This design was run with a modified .lib file in place of the original IHP SG13G2 PDK's. Gate delays, capacitances and power were changed (see the excerpt below), so these are not the results of the original IHP SG13G2. The PDK's .lef, .gds and wire RC files are unchanged.

===== src/rtl/proyecto_fsm.sv =====
// Three chained Moore FSMs: power/fault supervisor, mode selector with run grant, step sequencer.
// Optional fault tracking is enabled by defining PROYECTO_FSM_FAULT_EN.
module proyecto_fsm (
  input  logic       clk,
  input  logic       rst_n,
  input  logic       S,
  input  logic       T,
  input  logic       H,
  input  logic [1:0] P,
  input  logic       R,
  input  logic       J,
  input  logic       B,
  output logic       I,
  output logic       E0,
  output logic       F,
  output logic       K,
  output logic [2:0] E1,
  output logic [2:0] M1,
  output logic       G,
  output logic       V,
  output logic [2:0] E2,
  output logic [2:0] M2,
  output logic       A,
  output logic       E3
);

  typedef enum logic [2:0] {
    F2_IDLE = 3'b000,
    F2_WAIT = 3'b001,
    F2_MA   = 3'b010,
    F2_MB   = 3'b011,
    F2_MC   = 3'b100,
    F2_RUN  = 3'b101,
    F2_DONE = 3'b110,
    F2_BAD  = 3'b111
  } fsm2_e;

  typedef enum logic [2:0] {
    F3_IDLE = 3'b000,
    F3_ARM  = 3'b001,
    F3_ST1  = 3'b010,
    F3_ST2  = 3'b011,
    F3_ST3  = 3'b100,
    F3_FIN  = 3'b101,
    F3_BAD6 = 3'b110,
    F3_BAD7 = 3'b111
  } fsm3_e;

  logic       e0_q, e0_d;
  logic       f_q, f_d;
  fsm2_e      s2_q, s2_d;
  fsm3_e      s3_q, s3_d;
  logic [2:0] mode_q, mode_d;

  logic k_int, g_int, a_int;

  always_ff @(posedge clk or negedge rst_n) begin
    if (!rst_n) begin
      e0_q   <= 1'b0;
      f_q    <= 1'b0;
      s2_q   <= F2_IDLE;
      s3_q   <= F3_IDLE;
      mode_q <= 3'b000;
    end else begin
      e0_q   <= e0_d;
      f_q    <= f_d;
      s2_q   <= s2_d;
      s3_q   <= s3_d;
      mode_q <= mode_d;
    end
  end

  // Handshake signals between the machines are decoded from registered state only.
  assign k_int = e0_q & ~f_q;
  assign g_int = (s2_q == F2_RUN);
  assign a_int = (s3_q == F3_FIN);

  always_comb begin
    e0_d = e0_q;
    if (!e0_q && S && T && H) begin
      e0_d = 1'b1;
    end else if (e0_q && !S) begin
      e0_d = 1'b0;
    end
  end

`ifdef PROYECTO_FSM_FAULT_EN
  // Dropping S clears the fault even if the interlock trips on the same clock.
  always_comb begin
    f_d = f_q;
    if (!S) begin
      f_d = 1'b0;
    end else if (e0_q && !H) begin
      f_d = 1'b1;
    end
  end
`else
  always_comb begin
    f_d = 1'b0;
  end
`endif

  always_comb begin
    s2_d   = s2_q;
    mode_d = mode_q;
    case (s2_q)
      F2_IDLE: s2_d = F2_WAIT;
      F2_WAIT: begin
        case (P)
          2'b01:   s2_d = F2_MA;
          2'b10:   s2_d = F2_MB;
          2'b11:   s2_d = F2_MC;
          default: s2_d = F2_WAIT;
        endcase
      end
      F2_MA, F2_MB, F2_MC: begin
        // Latch the mode code so it survives into RUN and DONE.
        mode_d = (s2_q == F2_MA) ? 3'b001 : (s2_q == F2_MB) ? 3'b010 : 3'b100;
        if (R && J) begin
          s2_d = F2_RUN;
        end else if (R) begin
          s2_d = F2_WAIT;
        end
      end
      F2_RUN:  if (a_int) s2_d = F2_DONE;
      F2_DONE: if (!R && !J) s2_d = F2_WAIT;
      default: s2_d = F2_IDLE;
    endcase
    if (!k_int) begin
      s2_d = F2_IDLE;
    end
  end

  always_comb begin
    s3_d = s3_q;
    case (s3_q)
      F3_IDLE: if (g_int) s3_d = F3_ARM;
      F3_ARM, F3_ST1, F3_ST2, F3_ST3: begin
        if (!g_int) begin
          s3_d = F3_IDLE;
        end else if (B) begin
          s3_d = fsm3_e'(s3_q + 3'd1);
        end
      end
      F3_FIN:  if (!g_int) s3_d = F3_IDLE;
      default: s3_d = F3_IDLE;
    endcase
  end

  always_comb begin
    case (s2_q)
      F2_MA:           M1 = 3'b001;
      F2_MB:           M1 = 3'b010;
      F2_MC:           M1 = 3'b100;
      F2_RUN, F2_DONE: M1 = mode_q;
      default:         M1 = 3'b000;
    endcase
  end

  always_comb begin
    case (s3_q)
      F3_ST1:  M2 = 3'b001;
      F3_ST2:  M2 = 3'b010;
      F3_ST3:  M2 = 3'b011;
      F3_FIN:  M2 = 3'b100;
      default: M2 = 3'b000;
    endcase
  end

  assign I  = e0_q;
  assign E0 = e0_q;
  assign F  = f_q;
  assign K  = k_int;
  assign E1 = s2_q;
  assign G  = g_int;
  assign V  = (s2_q == F2_MA) || (s2_q == F2_MB) || (s2_q == F2_MC) || (s2_q == F2_RUN);
  assign E2 = s3_q;
  assign A  = a_int;
  assign E3 = (s3_q == F3_ARM) || (s3_q == F3_ST1) || (s3_q == F3_ST2) || (s3_q == F3_ST3);

endmodule


===== config.mk =====
export PLATFORM = ihp-sg13g2
export DESIGN_NAME = proyecto_fsm
export DESIGN_NICKNAME = d
export VERILOG_FILES = /design/src/rtl/proyecto_fsm.sv
export SDC_FILE = /design/constraint.sdc
export NUM_CORES = 1
export LEC_CHECK = 0
export BUFFER_PORTS_ARGS = -buffer_cell sg13g2_buf_1
export CAP_MARGIN = 20
export CORE_AREA = 18 18 81 84
export DETAILED_ROUTE_END_ITERATION = 12
export DIE_AREA = 0 0 99 102
export GPL_ROUTABILITY_DRIVEN = 1
export HOLD_SLACK_MARGIN = 0.12
export LIB_FILES = /design/modified/sg13g2_stdcell_typ_1p20V_25C.lib
export SYNTH_ARGS = -nofsm -noshare
export SYNTH_HDL_FRONTEND = slang
export SYNTH_SLANG_ARGS = --single-unit

===== constraint.sdc =====
create_clock -name clk -period 2.1 [get_ports clk]
set_input_delay 0.315 -clock clk [delete_from_list [all_inputs] [get_ports clk]]
set_output_delay 0.315 -clock clk [all_outputs]
set_load 0.005 [all_outputs]

===== ihp-sg13g2_excerpts/config.mk =====
# Some lines of ihp-sg13g2/config.mk
# A value set with ?= is a default, which the design's own settings replace.
export DONT_USE_CELLS += \
sg13g2_lgcp_1 \
sg13g2_sighold \
sg13g2_slgcp_1 \
sg13g2_dfrbp_2
export CORE_MARGIN ?= 17.5
export PLACE_DENSITY ?= 0.65
export MIN_ROUTING_LAYER    ?= Metal2
export MAX_ROUTING_LAYER    ?= Metal5

===== ihp-sg13g2_excerpts/tech.lef =====
# Some lines of ihp-sg13g2/lef/sg13g2_tech.lef
LAYER Metal1
  TYPE ROUTING ;
  DIRECTION HORIZONTAL ;
  PITCH 0.42 ;
  WIDTH 0.16 ;
END Metal1
LAYER Metal2
  TYPE ROUTING ;
  DIRECTION VERTICAL ;
  PITCH 0.48 ;
  WIDTH 0.20 ;
END Metal2
LAYER Metal3
  TYPE ROUTING ;
  DIRECTION HORIZONTAL ;
  PITCH 0.42 ;
  WIDTH 0.20 ;
END Metal3
LAYER Metal4
  TYPE ROUTING ;
  DIRECTION VERTICAL ;
  PITCH 0.48 ;
  WIDTH 0.20 ;
END Metal4
LAYER Metal5
  TYPE ROUTING ;
  DIRECTION HORIZONTAL ;
  PITCH 0.42 ;
  WIDTH 0.20 ;
END Metal5
# Some lines of ihp-sg13g2/lef/sg13g2_stdcell.lef
SITE CoreSite
  CLASS CORE ;
  SIZE 0.48 BY 3.78 ;
END CoreSite

===== ihp-sg13g2_excerpts/setRC.tcl =====
# Some lines of ihp-sg13g2/setRC.tcl
# kohm/um and pF/um, for estimates until the routed wires are extracted.
set_layer_rc -layer Metal2 -resistance 2.53519E-03 -capacitance 1.69121E-04
set_layer_rc -layer Metal3 -resistance 1.54329E-03 -capacitance 1.82832E-04
set_layer_rc -layer Metal4 -resistance 6.31424E-04 -capacitance 1.66454E-04
set_layer_rc -layer Metal5 -resistance 6.84051E-04 -capacitance 8.57431E-05
set_wire_rc -signal -resistance 2.07259E-03 -capacitance 1.73072E-04
set_wire_rc -clock -resistance 2.48603E-03 -capacitance 1.44812E-04

===== ihp-sg13g2_excerpts/modified/cells.lib =====
/* modified .lib: these are not the original PDK's values */
/* An excerpt, not the whole library; the values are the modified ones that the flow read. It holds,
   for a selection of cell families, the type with the most instances after synthesis (run 1). It
   also covers part of the worst setup path after synthesis (run 1). Delay tables are given for some
   arcs of that path, cut to the rows and columns near its slews and loads. Where several tables fit
   an arc's edges, the slowest sets its delay; tables that set no delay on this path are left out.
   Further tables are examples, with their first few index points only. Everything else is left out.
   */
/* /design/modified/sg13g2_stdcell_typ_1p20V_25C.lib (modified) */
library (sg13g2_stdcell_typ_1p20V_25C) {
  delay_model : table_lookup;
  capacitive_load_unit (1,pf);
  leakage_power_unit : "1pW";
  time_unit : "1ns";
  voltage_unit : "1V";
  nom_voltage : 1.2;
  power_lut_template (POWER_7x7ds1) {
    variable_1 : input_transition_time;
    variable_2 : total_output_net_capacitance;
  }
  lu_table_template (TIMING_DELAY_7x7ds1) {
    variable_1 : input_net_transition;
    variable_2 : total_output_net_capacitance;
  }
  power_lut_template (passive_POWER_7x1ds1) {
    variable_1 : input_transition_time;
  }
  cell (sg13g2_a21oi_1) {
    area : 9.072;
    cell_leakage_power : 100.74;
    pin (Y) {
      direction : "output";
      function : "!((A1*A2)+B1)";
      internal_power () {
        related_pin : "B1";
        rise_power (POWER_7x7ds1) {
          index_1 ("0.0186, 0.0966, 0.174");
          index_2 ("0.001, 0.0234, 0.039");
          values ( \
            "0.00286621, 0.00343808, 0.00338533", \
            "0.00279024, 0.00312001, 0.0031814", \
            "0.00298706, 0.00302218, 0.00309823" \
          );
        }
      }
    }
    pin (A1) {
      direction : "input";
      capacitance : 0.0030742;
      rise_capacitance : 0.00304564;
      fall_capacitance : 0.00310276;
    }
    pin (A2) {
      direction : "input";
      capacitance : 0.00311048;
      rise_capacitance : 0.00315774;
      fall_capacitance : 0.00306322;
    }
    pin (B1) {
      direction : "input";
      capacitance : 0.00293586;
      rise_capacitance : 0.00300778;
      fall_capacitance : 0.00286395;
    }
  }
  cell (sg13g2_a221oi_1) {
    area : 14.5152;
    pin (Y) {
      direction : "output";
      function : "!((A1*A2)+(B1*B2)+C1)";
      timing () {
        related_pin : "B1";
        timing_sense : negative_unate;
        timing_type : combinational;
        when : "(A1 * !A2 * B2 * !C1)";
        cell_rise (TIMING_DELAY_7x7ds1) {
          index_1 ("0.0186, 0.0966");
          index_2 ("0.001, 0.0234");
          values ( \
            "0.188962, 0.586539", \
            "0.241768, 0.645381" \
          );
        }
      }
    }
    pin (A1) {
      direction : "input";
      capacitance : 0.00302588;
      rise_capacitance : 0.00300008;
      fall_capacitance : 0.00305169;
    }
    pin (A2) {
      direction : "input";
      capacitance : 0.00306252;
      rise_capacitance : 0.00311178;
      fall_capacitance : 0.00301327;
    }
    pin (B1) {
      direction : "input";
      capacitance : 0.00298302;
      rise_capacitance : 0.00297453;
      fall_capacitance : 0.00299151;
    }
    pin (B2) {
      direction : "input";
      capacitance : 0.003081;
      rise_capacitance : 0.00314695;
      fall_capacitance : 0.00301506;
    }
    pin (C1) {
      direction : "input";
      capacitance : 0.00291302;
      rise_capacitance : 0.00299204;
      fall_capacitance : 0.002834;
    }
  }
  cell (sg13g2_and2_1) {
    area : 9.072;
    cell_leakage_power : 72.9333;
    pin (X) {
      direction : "output";
      function : "(A*B)";
      timing () {
        related_pin : "A";
        timing_sense : positive_unate;
        timing_type : combinational;
        cell_rise (TIMING_DELAY_7x7ds1) {
          index_1 ("0.0186, 0.0966, 0.174");
          index_2 ("0.001, 0.0234, 0.039");
          values ( \
            "0.12265, 0.249902, 0.330752", \
            "0.182201, 0.311253, 0.391963", \
            "0.22128, 0.351861, 0.432989" \
          );
        }
      }
    }
    pin (A) {
      direction : "input";
      capacitance : 0.00266969;
      rise_capacitance : 0.00267159;
      fall_capacitance : 0.00266778;
    }
    pin (B) {
      direction : "input";
      capacitance : 0.00266293;
      rise_capacitance : 0.00271897;
      fall_capacitance : 0.00260688;
    }
  }
  cell (sg13g2_buf_1) {
    area : 7.2576;
    cell_leakage_power : 120.246;
    pin (X) {
      direction : "output";
      function : "A";
    }
    pin (A) {
      direction : "input";
      capacitance : 0.00181071;
      rise_capacitance : 0.00183418;
      fall_capacitance : 0.00178724;
    }
  }
  cell (sg13g2_buf_16) {
    area : 45.36;
    pin (X) {
      direction : "output";
      function : "A";
      timing () {
        related_pin : "A";
        timing_sense : positive_unate;
        timing_type : combinational;
        cell_rise (TIMING_DELAY_7x7ds1) {
          index_1 ("0.0966, 0.174, 0.3294");
          index_2 ("0.001, 0.3744");
          values ( \
            "0.161009, 0.290295", \
            "0.203005, 0.335758", \
            "0.264075, 0.40415" \
          );
        }
      }
    }
    pin (A) {
      direction : "input";
      capacitance : 0.0136399;
      rise_capacitance : 0.0138686;
      fall_capacitance : 0.0134112;
    }
  }
  cell (sg13g2_dfrbpq_1) {
    area : 48.9888;
    cell_leakage_power : 587.093;
    pin (Q) {
      direction : "output";
      function : "IQ";
      timing () {
        related_pin : "CLK";
        timing_sense : non_unate;
        timing_type : rising_edge;
        cell_rise (TIMING_DELAY_7x7ds1) {
          index_1 ("0.0186, 0.0966, 0.174");
          index_2 ("0.001, 0.0234");
          values ( \
            "0.203206, 0.288023", \
            "0.252048, 0.337613", \
            "0.285418, 0.370825" \
          );
        }
      }
    }
    pin (CLK) {
      direction : "input";
      capacitance : 0.00296356;
      rise_capacitance : 0.0031772;
      fall_capacitance : 0.0027143;
      internal_power () {
        rise_power (passive_POWER_7x1ds1) {
          index_1 ("0.0186, 0.0966, 0.174");
          values ( \
            "0.00972118, 0.00938124, 0.00940447" \
          );
        }
      }
    }
    pin (D) {
      direction : "input";
      capacitance : 0.00151899;
      rise_capacitance : 0.0015082;
      fall_capacitance : 0.0015298;
    }
    pin (RESET_B) {
      direction : "input";
      capacitance : 0.00544273;
      rise_capacitance : 0.00545335;
      fall_capacitance : 0.00543387;
    }
    ff (IQ,IQN) {
      clear : "RESET_B'";
      clocked_on : "CLK";
      next_state : "D";
    }
  }
  cell (sg13g2_inv_1) {
    area : 5.4432;
    cell_leakage_power : 44.7323;
    pin (Y) {
      direction : "output";
      function : "!(A)";
    }
    pin (A) {
      direction : "input";
      capacitance : 0.00217926;
      rise_capacitance : 0.00221859;
      fall_capacitance : 0.00213994;
    }
  }
  cell (sg13g2_inv_8) {
    area : 18.144;
    pin (Y) {
      direction : "output";
      function : "!(A)";
      timing () {
        related_pin : "A";
        timing_sense : negative_unate;
        timing_type : combinational;
        cell_fall (TIMING_DELAY_7x7ds1) {
          index_1 ("0.0186, 0.0966, 0.174");
          index_2 ("0.001, 0.1872");
          values ( \
            "0.021037, 0.095455", \
            "0.0410319, 0.15561", \
            "0.05111, 0.200418" \
          );
        }
      }
    }
    pin (A) {
      direction : "input";
      capacitance : 0.0170625;
      rise_capacitance : 0.0173676;
      fall_capacitance : 0.0167575;
    }
  }
  cell (sg13g2_mux2_1) {
    area : 18.144;
    cell_leakage_power : 128.096;
    pin (X) {
      direction : "output";
      function : "(!S*A0)+(S*A1)";
      timing () {
        related_pin : "S";
        timing_sense : negative_unate;
        timing_type : combinational;
        when : "(A0 * !A1)";
        cell_fall (TIMING_DELAY_7x7ds1) {
          index_1 ("0.174, 0.3294");
          index_2 ("0.001, 0.0234, 0.039");
          values ( \
            "0.357542, 0.479433, 0.546769", \
            "0.413997, 0.536062, 0.603213" \
          );
        }
      }
    }
    pin (A0) {
      direction : "input";
      capacitance : 0.00241908;
      rise_capacitance : 0.00245602;
      fall_capacitance : 0.00238213;
    }
    pin (A1) {
      direction : "input";
      capacitance : 0.00250961;
      rise_capacitance : 0.0025464;
      fall_capacitance : 0.00247282;
    }
    pin (S) {
      direction : "input";
      capacitance : 0.00439377;
      rise_capacitance : 0.00443403;
      fall_capacitance : 0.00435351;
    }
  }
  cell (sg13g2_nand2b_1) {
    area : 9.072;
    cell_leakage_power : 117.042;
    pin (Y) {
      direction : "output";
      function : "!(!A_N*B)";
      timing () {
        related_pin : "A_N";
        timing_sense : positive_unate;
        timing_type : combinational;
        cell_rise (TIMING_DELAY_7x7ds1) {
          index_1 ("0.0186, 0.0966");
          index_2 ("0.001, 0.0234");
          values ( \
            "0.0635497, 0.143427", \
            "0.104238, 0.184812" \
          );
        }
      }
    }
    pin (A_N) {
      direction : "input";
      capacitance : 0.00190585;
      rise_capacitance : 0.00193129;
      fall_capacitance : 0.00188042;
    }
    pin (B) {
      direction : "input";
      capacitance : 0.00257156;
      rise_capacitance : 0.00267215;
      fall_capacitance : 0.00247098;
    }
  }
  cell (sg13g2_nor2_1) {
    area : 7.2576;
    cell_leakage_power : 82.0943;
    pin (Y) {
      direction : "output";
      function : "!(A+B)";
      timing () {
        related_pin : "A";
        timing_sense : negative_unate;
        timing_type : combinational;
        cell_rise (TIMING_DELAY_7x7ds1) {
          index_1 ("0.0186, 0.0966, 0.174");
          index_2 ("0.001, 0.0234, 0.039");
          values ( \
            "0.0654387, 0.269751, 0.409806", \
            "0.102353, 0.318302, 0.458829", \
            "0.12241, 0.360666, 0.502985" \
          );
        }
      }
      internal_power () {
        related_pin : "B";
        rise_power (POWER_7x7ds1) {
          index_1 ("0.0186, 0.0966");
          index_2 ("0.001, 0.0234, 0.039");
          values ( \
            "0.00199674, 0.00237021, 0.00237245", \
            "0.00192217, 0.00214379, 0.00217554" \
          );
        }
      }
    }
    pin (A) {
      direction : "input";
      capacitance : 0.00234132;
      rise_capacitance : 0.00231938;
      fall_capacitance : 0.00236327;
    }
    pin (B) {
      direction : "input";
      capacitance : 0.00224768;
      rise_capacitance : 0.00230443;
      fall_capacitance : 0.00219091;
    }
  }
  cell (sg13g2_o21ai_1) {
    area : 9.072;
    cell_leakage_power : 86.1152;
    pin (Y) {
      direction : "output";
      function : "!((A1+A2)*B1)";
      timing () {
        related_pin : "A1";
        timing_sense : negative_unate;
        timing_type : combinational;
        cell_rise (TIMING_DELAY_7x7ds1) {
          index_1 ("0.0186, 0.0966");
          index_2 ("0.001, 0.0234, 0.039");
          values ( \
            "0.114299, 0.382402, 0.565983", \
            "0.163046, 0.437815, 0.621879" \
          );
        }
      }
    }
    pin (A1) {
      direction : "input";
      capacitance : 0.00242752;
      rise_capacitance : 0.00249421;
      fall_capacitance : 0.00236082;
    }
    pin (A2) {
      direction : "input";
      capacitance : 0.00240523;
      rise_capacitance : 0.00253983;
      fall_capacitance : 0.00227064;
    }
    pin (B1) {
      direction : "input";
      capacitance : 0.00231093;
      rise_capacitance : 0.00237573;
      fall_capacitance : 0.00224614;
    }
  }
  cell (sg13g2_or3_1) {
    area : 12.7008;
    cell_leakage_power : 134.115;
    pin (X) {
      direction : "output";
      function : "(A+B+C)";
      timing () {
        related_pin : "A";
        timing_sense : positive_unate;
        timing_type : combinational;
        cell_fall (TIMING_DELAY_7x7ds1) {
          index_1 ("0.0186, 0.0966, 0.174");
          index_2 ("0.001, 0.0234");
          values ( \
            "0.231359, 0.361762", \
            "0.278353, 0.409025", \
            "0.311159, 0.44389" \
          );
        }
      }
    }
    pin (A) {
      direction : "input";
      capacitance : 0.00207538;
      rise_capacitance : 0.00208385;
      fall_capacitance : 0.00206693;
    }
    pin (B) {
      direction : "input";
      capacitance : 0.0020221;
      rise_capacitance : 0.0020515;
      fall_capacitance : 0.0019927;
    }
    pin (C) {
      direction : "input";
      capacitance : 0.00192246;
      rise_capacitance : 0.00199951;
      fall_capacitance : 0.00184542;
    }
  }
  cell (sg13g2_tielo) {
    area : 7.2576;
    cell_leakage_power : 53.2202;
    pin (L_LO) {
      direction : "output";
      function : "0";
    }
  }
  cell (sg13g2_xnor2_1) {
    area : 14.5152;
    cell_leakage_power : 134.389;
    pin (Y) {
      direction : "output";
      function : "!(A^B)";
      timing () {
        related_pin : "A";
        timing_sense : non_unate;
        timing_type : combinational;
        cell_rise (TIMING_DELAY_7x7ds1) {
          index_1 ("0.0186, 0.0966");
          index_2 ("0.001, 0.0234");
          values ( \
            "0.0728908, 0.249796", \
            "0.109797, 0.292901" \
          );
        }
      }
    }
    pin (A) {
      direction : "input";
      capacitance : 0.00584666;
      rise_capacitance : 0.00588118;
      fall_capacitance : 0.00581214;
    }
    pin (B) {
      direction : "input";
      capacitance : 0.00529184;
      rise_capacitance : 0.00531399;
      fall_capacitance : 0.00526969;
    }
  }
}

Results with the modified .lib:
; Cells and area after synthesis (run 1), for the excerpt's cell types
[synth_cell_usage]
columns = cell_type, count, total_area_um2
row1 = dfrbpq_1, 10, 489.9
row2 = a21oi_1, 10, 90.7
row3 = nor2_1, 9, 65.3
row4 = inv_1, 7, 38.1
row5 = nand2b_1, 6, 54.4
row6 = o21ai_1, 5, 45.4
row7 = buf_1, 5, 36.3
row8 = a221oi_1, 4, 58.1
row9 = xnor2_1, 2, 29.0
row10 = buf_16, 1, 45.4
row11 = inv_8, 1, 18.1
row12 = mux2_1, 1, 18.1
row13 = or3_1, 1, 12.7
row14 = and2_1, 1, 9.1
row15 = tielo, 1, 7.3
row16 = other types (13), 30, 308.4
row17 = total, 94, 1326.3

; Slew, load and delay along the worst setup path after synthesis (run 1)
; No wires, ideal clock.
[synth_launch]
path_type = register -> register
launch_clock_arrival_ns = 0.0000
[synth_path_arcs]
columns = cell_type, arc, edge_in_out, input_transition_ns, fanout, output_load_pF, cell_delay_ns, t_out_ns
row1 = dfrbpq_1, CLK->Q, rise->rise, 0.0000, 2, 0.0189, 0.2591, 0.2591
row2 = buf_16, A->X, rise->rise, 0.1115, 10, 0.0423, 0.1834, 0.4425
row3 = inv_8, A->Y, rise->fall, 0.0493, 9, 0.0221, 0.0391, 0.4816
row4 = or3_1, A->X, fall->fall, 0.0262, 3, 0.0082, 0.2780, 0.7597
row5 = a221oi_1, B1->Y, fall->rise, 0.0866, 2, 0.0074, 0.3502, 1.1099
row6 = mux2_1, S->X, rise->fall, 0.3232, 1, 0.0015, 0.4146, 1.5246
[synth_capture]
t_arrival_ns = 1.5246
required_time_ns = 1.9279
setup_slack_ns = 0.4034

Results with the modified .lib:
==> results_dict.tcl, run 1 <==
set metrics [dict create \
    cts_buffer_depth 2 \
    ff2ff_setup_slack_ns 0.30 \
    globalplace.congestion 0.476 \
    synth_area_um2 1330 \
    relSlewSlack_pct 83.9 \
    min_period_ns 1.91 \
    instances_no_fill 124 \
    r2r-end "E1[1]$_DFFE_PN0P_" \
    cts_root_buffer "buf_2" \
    wl_per_cell_um 22.6 \
    slew_viol_final 0 \
    hold_viol 0 \
    post-cts-setup-buffers 0 \
    cts_sinks 10 \
    drive_gt1_share_pct 4.84 \
    io_pins 30 \
    nWellTaps 0 \
    worst_clock_skew_ns 0.0105 \
    via_per_inst 5.87 \
    min_period_over_period_pct 90.7 \
    ys_seq_elements 10 \
    detail_route.iter0.violations 39 \
    antenna_found_initial 0 \
    ant_nets 0 \
    outcome "complete, no violations" \
    post-place-cells 121 \
    synth_seq_area_share_pct 36.9 \
    grt_pass1_wl_um 4810 \
    core_um2 4010 \
    syn2layout_area_growth_pct 14.0 \
    maxCapViolations 0 \
    drc 0 \
    gr-total-overflow 0 \
    synth_ff_type "dfrbpq_1" \
    routed_wl_um 2800 \
    hpwl_um 2370 \
    required_ns 1.78 \
    worst_setup_path_end_kind "output pin" \
    power_uw 384 \
    die_h_um 102 \
    track_usage_pct 4.11 \
    setup_viol 0 \
    finalCoreUtilization_pct 37.7 \
    fin_ws_ns 0.195 \
    pre_cts_ws_ns 0.278 \
    fmaxAchievable_mhz 525 \
    antenna_cells 0 \
    holdWs_ns 0.262 \
    start_util_pct 33.1 \
    vias 728 \
    critPathLaunchType "flop" \
    insertion_delay_ns 0.28 \
    cts_buffers 3 \
    leakage_uw 0.145 \
    layout_common_cells "buf_1 (33), dfrbpq_1 (10), a21oi_1 (10), nor2_1 (9), inv_1 (7)" \
    yosys_warnings 1 \
    drtPass1Iterations 4 \
    crit_fanout 6 \
    drv_fanout 0 \
    rows 17 \
    crit_type "flop to output pin" \
    htree_levels 1 \
    peakVddDrop_uv 1840 \
    hp-start "S" \
    nets 136 \
    arrival_ns 1.59 \
    synth_nets 104 \
    clk_pin_slew_ns 0.09 \
    power.density_nw_per_um2 254 \
    rr_worst_depth 4 \
    tightest_slew_ns 0.403 \
    hold_depth 2 \
    grt_max_degree 9 \
    cts_tree "built" \
    synth.distinct_cells 28 \
    die-area_um2 10100 \
    avgSynthCellArea_um2 14.1 \
    whs_endpoint "E0$_DFFE_PN0P_" \
    r2r_start "E1[1]$_DFFE_PN0P_" \
    die_x_um 99 \
    grt_pass1_vias 749 \
    hold_class "input pin to flop" \
    port_buffers 28 \
    final_common_cell "buf_1" \
    synthCells 94 \
]
[worst max-delay path by stage]
| stage | start | to | slack (ns) | cells after the start |
|---|---|---|---|---|
| after floorplan | E1[1]$_DFFE_PN0P_ | E1[1]$_DFFE_PN0P_ | 0.40 | 5 |
| after CTS | E1[1]$_DFFE_PN0P_ | M1[1] | 0.14 | 5 |
| final | E1[1]$_DFFE_PN0P_ | M1[1] | 0.19 | 5 |
| after global routing | E1[2]$_DFFE_PN0P_ | M1[1] | -0.006 | 5 |
| after detailed placement | R | E1[1]$_DFFE_PN0P_ | 0.28 | 4 |
| after global placement | R | E1[1]$_DFFE_PN0P_ | 0.38 | 4 |
[flip-flops by register name, summed over array words and instances, names as in the netlist]
name	count
E1	3
E2	3
mode_q	3
E0	1
[cell families after synthesis]
group	synth area share [%]
simple gates	27.1
buf+inv	11.5
compound gates	18.2
other cells	0.547
xor+xnor	4.38
flops	36.9
mux	1.37
[worst max-delay path, stage by stage, from the launching register on]
cell and delay, ns:
dfrbpq_1 0.37, buf_4 0.24, nor2_1 0.12, a21oi_1 0.18, o21ai_1 0.21, buf_1 0.20
[area by class of cell]
type	instances	area [um2]
clock buffers	3	27.2
tie cells	1	7.26
inverters	8	56.2
repair buffers	34	254
flip-flops and latches	10	490
multi-input cells	68	677
fillers	284	2500
[synthesized netlist by cell type (2+ instances only)]
library cell / n / area (um2)
nand2_1: 6 / 43.5
nand2b_1: 6 / 54.4
xnor2_1: 2 / 29.0
inv_1: 7 / 38.1
a21o_1: 2 / 25.4
a221oi_1: 4 / 58.1
nand3b_1: 3 / 38.1
nor3_1: 3 / 27.2
nor2_1: 9 / 65.3
a22oi_1: 2 / 21.7
dfrbpq_1: 10 / 490
buf_1: 5 / 36.3
nor2b_1: 5 / 45.4
a21oi_1: 10 / 90.7
nand4_1: 2 / 21.8
o21ai_1: 5 / 45.4
xor2_1: 2 / 29.0
[power by group]
group	total, uW	switching [uW]	internal, uW
Combinational	48.8	23.9	24.8
Sequential	271	14.5	257
Clock	63.7	37.3	26.3
Total	384	75.8	308
[stage by stage]
step | area (um2) | TNS [ns]
global placement | 1480 | 0
floorplan | 1330 | 0
CTS | 1500 | 0
finish | 1510 | 0
global route | 1510 | -0.00583
detailed placement | 1480 | 0
[routing by layer]
| metal | GRT usage, % | vias up | wire, um |
|---|---|---|---|
| Metal1 | - | 384 | - |
| Metal2 | 10.7 | 315 | 1530 |
| Metal3 | 6.17 | 27 | 1160 |
| Metal4 | 0 | 2 | 111 |
| Metal5 | 0 | - | 0 |
[repair_timing]
action / CTS / global route
gates resized for setup: 0 / 2
hold buffers: 0 / 0
setup endpoints to repair: 0 / 1
(Power assumes the default switching activity.)
==> run 2, diff against run 1 <==
GPL_TIMING_DRIVEN = 0   (was not set)
Results with the modified .lib:
==> results_dict.tcl, run 2 (synthesis gave the netlist of run 1 again) <==
set metrics [dict create \
    leakage_uw 0.145 \
    post-place-cells 126 \
    hp-start "S" \
    hpwl_um 2420 \
    hold_depth 2 \
    drc 0 \
    metal3WireLength_um 1140 \
    core_um2 4010 \
    wl_metal2_um 1670 \
    grt_pass1_vias 742 \
    drv_fanout 0 \
    peakVddDrop_uv 559 \
    grt_max_degree 9 \
    finalCoreUtilization_pct 40.2 \
    grt_pass1_wl_um 4760 \
    outcome "complete, no violations" \
    hold_class "input pin to flop" \
    instances_no_fill 131 \
    r2r_start "E1[1]$_DFFE_PN0P_" \
    ctsHoldBuffers 0 \
    clk_pin_slew_ns 0.11 \
    detail_route.iter0.violations 50 \
    cts_buffers 3 \
    insertion_delay_ns 0.28 \
    track_usage_pct 4.21 \
    maxCapViolations 0 \
    drtPass1Iterations 4 \
    via_per_inst 5.63 \
    globalplace.congestion 0.465 \
    arrival_ns 2.11 \
    power_uw 388 \
    fmaxAchievable_mhz 503 \
    critPathLaunchType "flop" \
    ff2ff_setup_slack_ns 0.11 \
    drive_gt1_share_pct 8.40 \
    setup_viol 0 \
    rr_worst_depth 6 \
    worst_clock_skew_ns 0.00456 \
    antenna_cells 0 \
    final_common_cell "buf_1" \
    min_period_over_period_pct 94.7 \
    worst_setup_path_end_kind "flop" \
    required_ns 2.23 \
    antenna_found_initial 0 \
    rsz0062_at_grt "no" \
    cp-startpoint "E1[1]$_DFFE_PN0P_" \
    fin_area_um2 1610 \
    metal4_length_um 57 \
    syn2layout_area_growth_pct 21.6 \
    relSlewSlack_pct 83.1 \
    whs_endpoint "E0$_DFFE_PN0P_" \
    placed_cell_area_um2 1560 \
    n_fill_cell 265 \
    rows 17 \
    hold_viol 0 \
    regArea_um2 492 \
    cts_tree "built" \
    nWellTaps 0 \
    slew_viol_final 0 \
    routed_wl_um 2870 \
    layout_common_cells "buf_1 (37), a21oi_1 (10), dfrbpq_1 (9), nor2_1 (9)" \
    cts_sinks 10 \
    top_layer_used "Metal4" \
    ant_nets 0 \
    gr-total-overflow 0 \
    power.density_nw_per_um2 241 \
    die_h_um 102 \
    multiInputGateArea_um2 677 \
    crit_type "flop to flop" \
    min_period_ns 1.99 \
    io_pins 30 \
    vias 737 \
    htree_levels 1 \
    crit_fanout 8 \
    tightest_slew_ns 0.423 \
    die_x_um 99 \
    port_buffers 28 \
    r2r-end "E1[1]$_DFFE_PN0P_" \
    cts_buffer_depth 2 \
    die-area_um2 10100 \
    start_util_pct 33.1 \
    cts_root_buffer "buf_2" \
    wl_per_cell_um 21.9 \
    nets 143 \
]
## run 2: cell count changes in the layout (fill, tap and decap cells not counted)
cell	previous run	this run
buf_1	33	37
buf_16	0	1
buf_2	3	4
buf_4	1	2
dfrbpq_1	10	9
dfrbpq_2	0	1
inv_1	7	6
inv_2	0	1
## run 2: per-layer routing
layer / up-vias / global-route usage (%)
Metal1: 402 / -
Metal2: 325 / 12.1
Metal3: 10 / 5.43
Metal4: 0 / 0
Metal5: - / 0
## run 2: final cells by class
| cell class | count | share of cell area (%) |
|---|---|---|
| Buffer | 6 | 3.15 |
| Clock buffer | 3 | 1.69 |
| Inverter | 8 | 3.60 |
| Multi-Input combinational cell | 68 | 42.0 |
| Sequential cell | 10 | 30.5 |
| Tie cell | 1 | 0.450 |
| Timing Repair Buffer | 35 | 18.7 |
## run 2: per-stage QoR
step / setup WS (ns) / hold slack (ns) / setup TNS (ns)
floorplan: 0.403 / 0.390 / 0
global placement: 0.234 / 0.413 / 0
detailed placement: -0.439 / 0.434 / -0.821
CTS: 0.00106 / 0.239 / 0
global route: 0.0129 / 0.253 / 0
finish: 0.112 / 0.262 / 0
## run 2: how the worst max path moves through the flow
stage / to / slack, ns / cells past startpoint
2_1_floorplan: E1[1]$_DFFE_PN0P_ / 0.40 / 5
3_3_place_gp: E1[1]$_DFFE_PN0P_ / 0.23 / 4
3_5_place_dp: E1[1]$_DFFE_PN0P_ / -0.44 / 7
4_1_cts: M1[0] / 0.001 / 9
5_1_grt: M1[0] / 0.01 / 6
6_report: E1[1]$_DFFE_PN0P_ / 0.11 / 6
## run 2: repair_timing
| action | in CTS | in global routing |
|---|---|---|
| resized for setup | 7 | 2 |
| endpoints found under the setup margin | 6 | 4 |
| setup buffers | 2 | 2 |
| pin swaps | 2 | 3 |
## run 2: worst max-delay path, cell delays in order, from the launching register on
cell      delay [ns]
dfrbpq_2        0.30
buf_16          0.15
inv_8           0.03
buf_4           0.14
or3_1           0.30
a221oi_1        0.44
mux2_1          0.47
## run 2: power breakdown
part           total (uW)  internal [uW]  switching, uW
clock                65.1           26.3           38.6
combinational        51.9           26.8           25.1
sequential            271            257           14.6
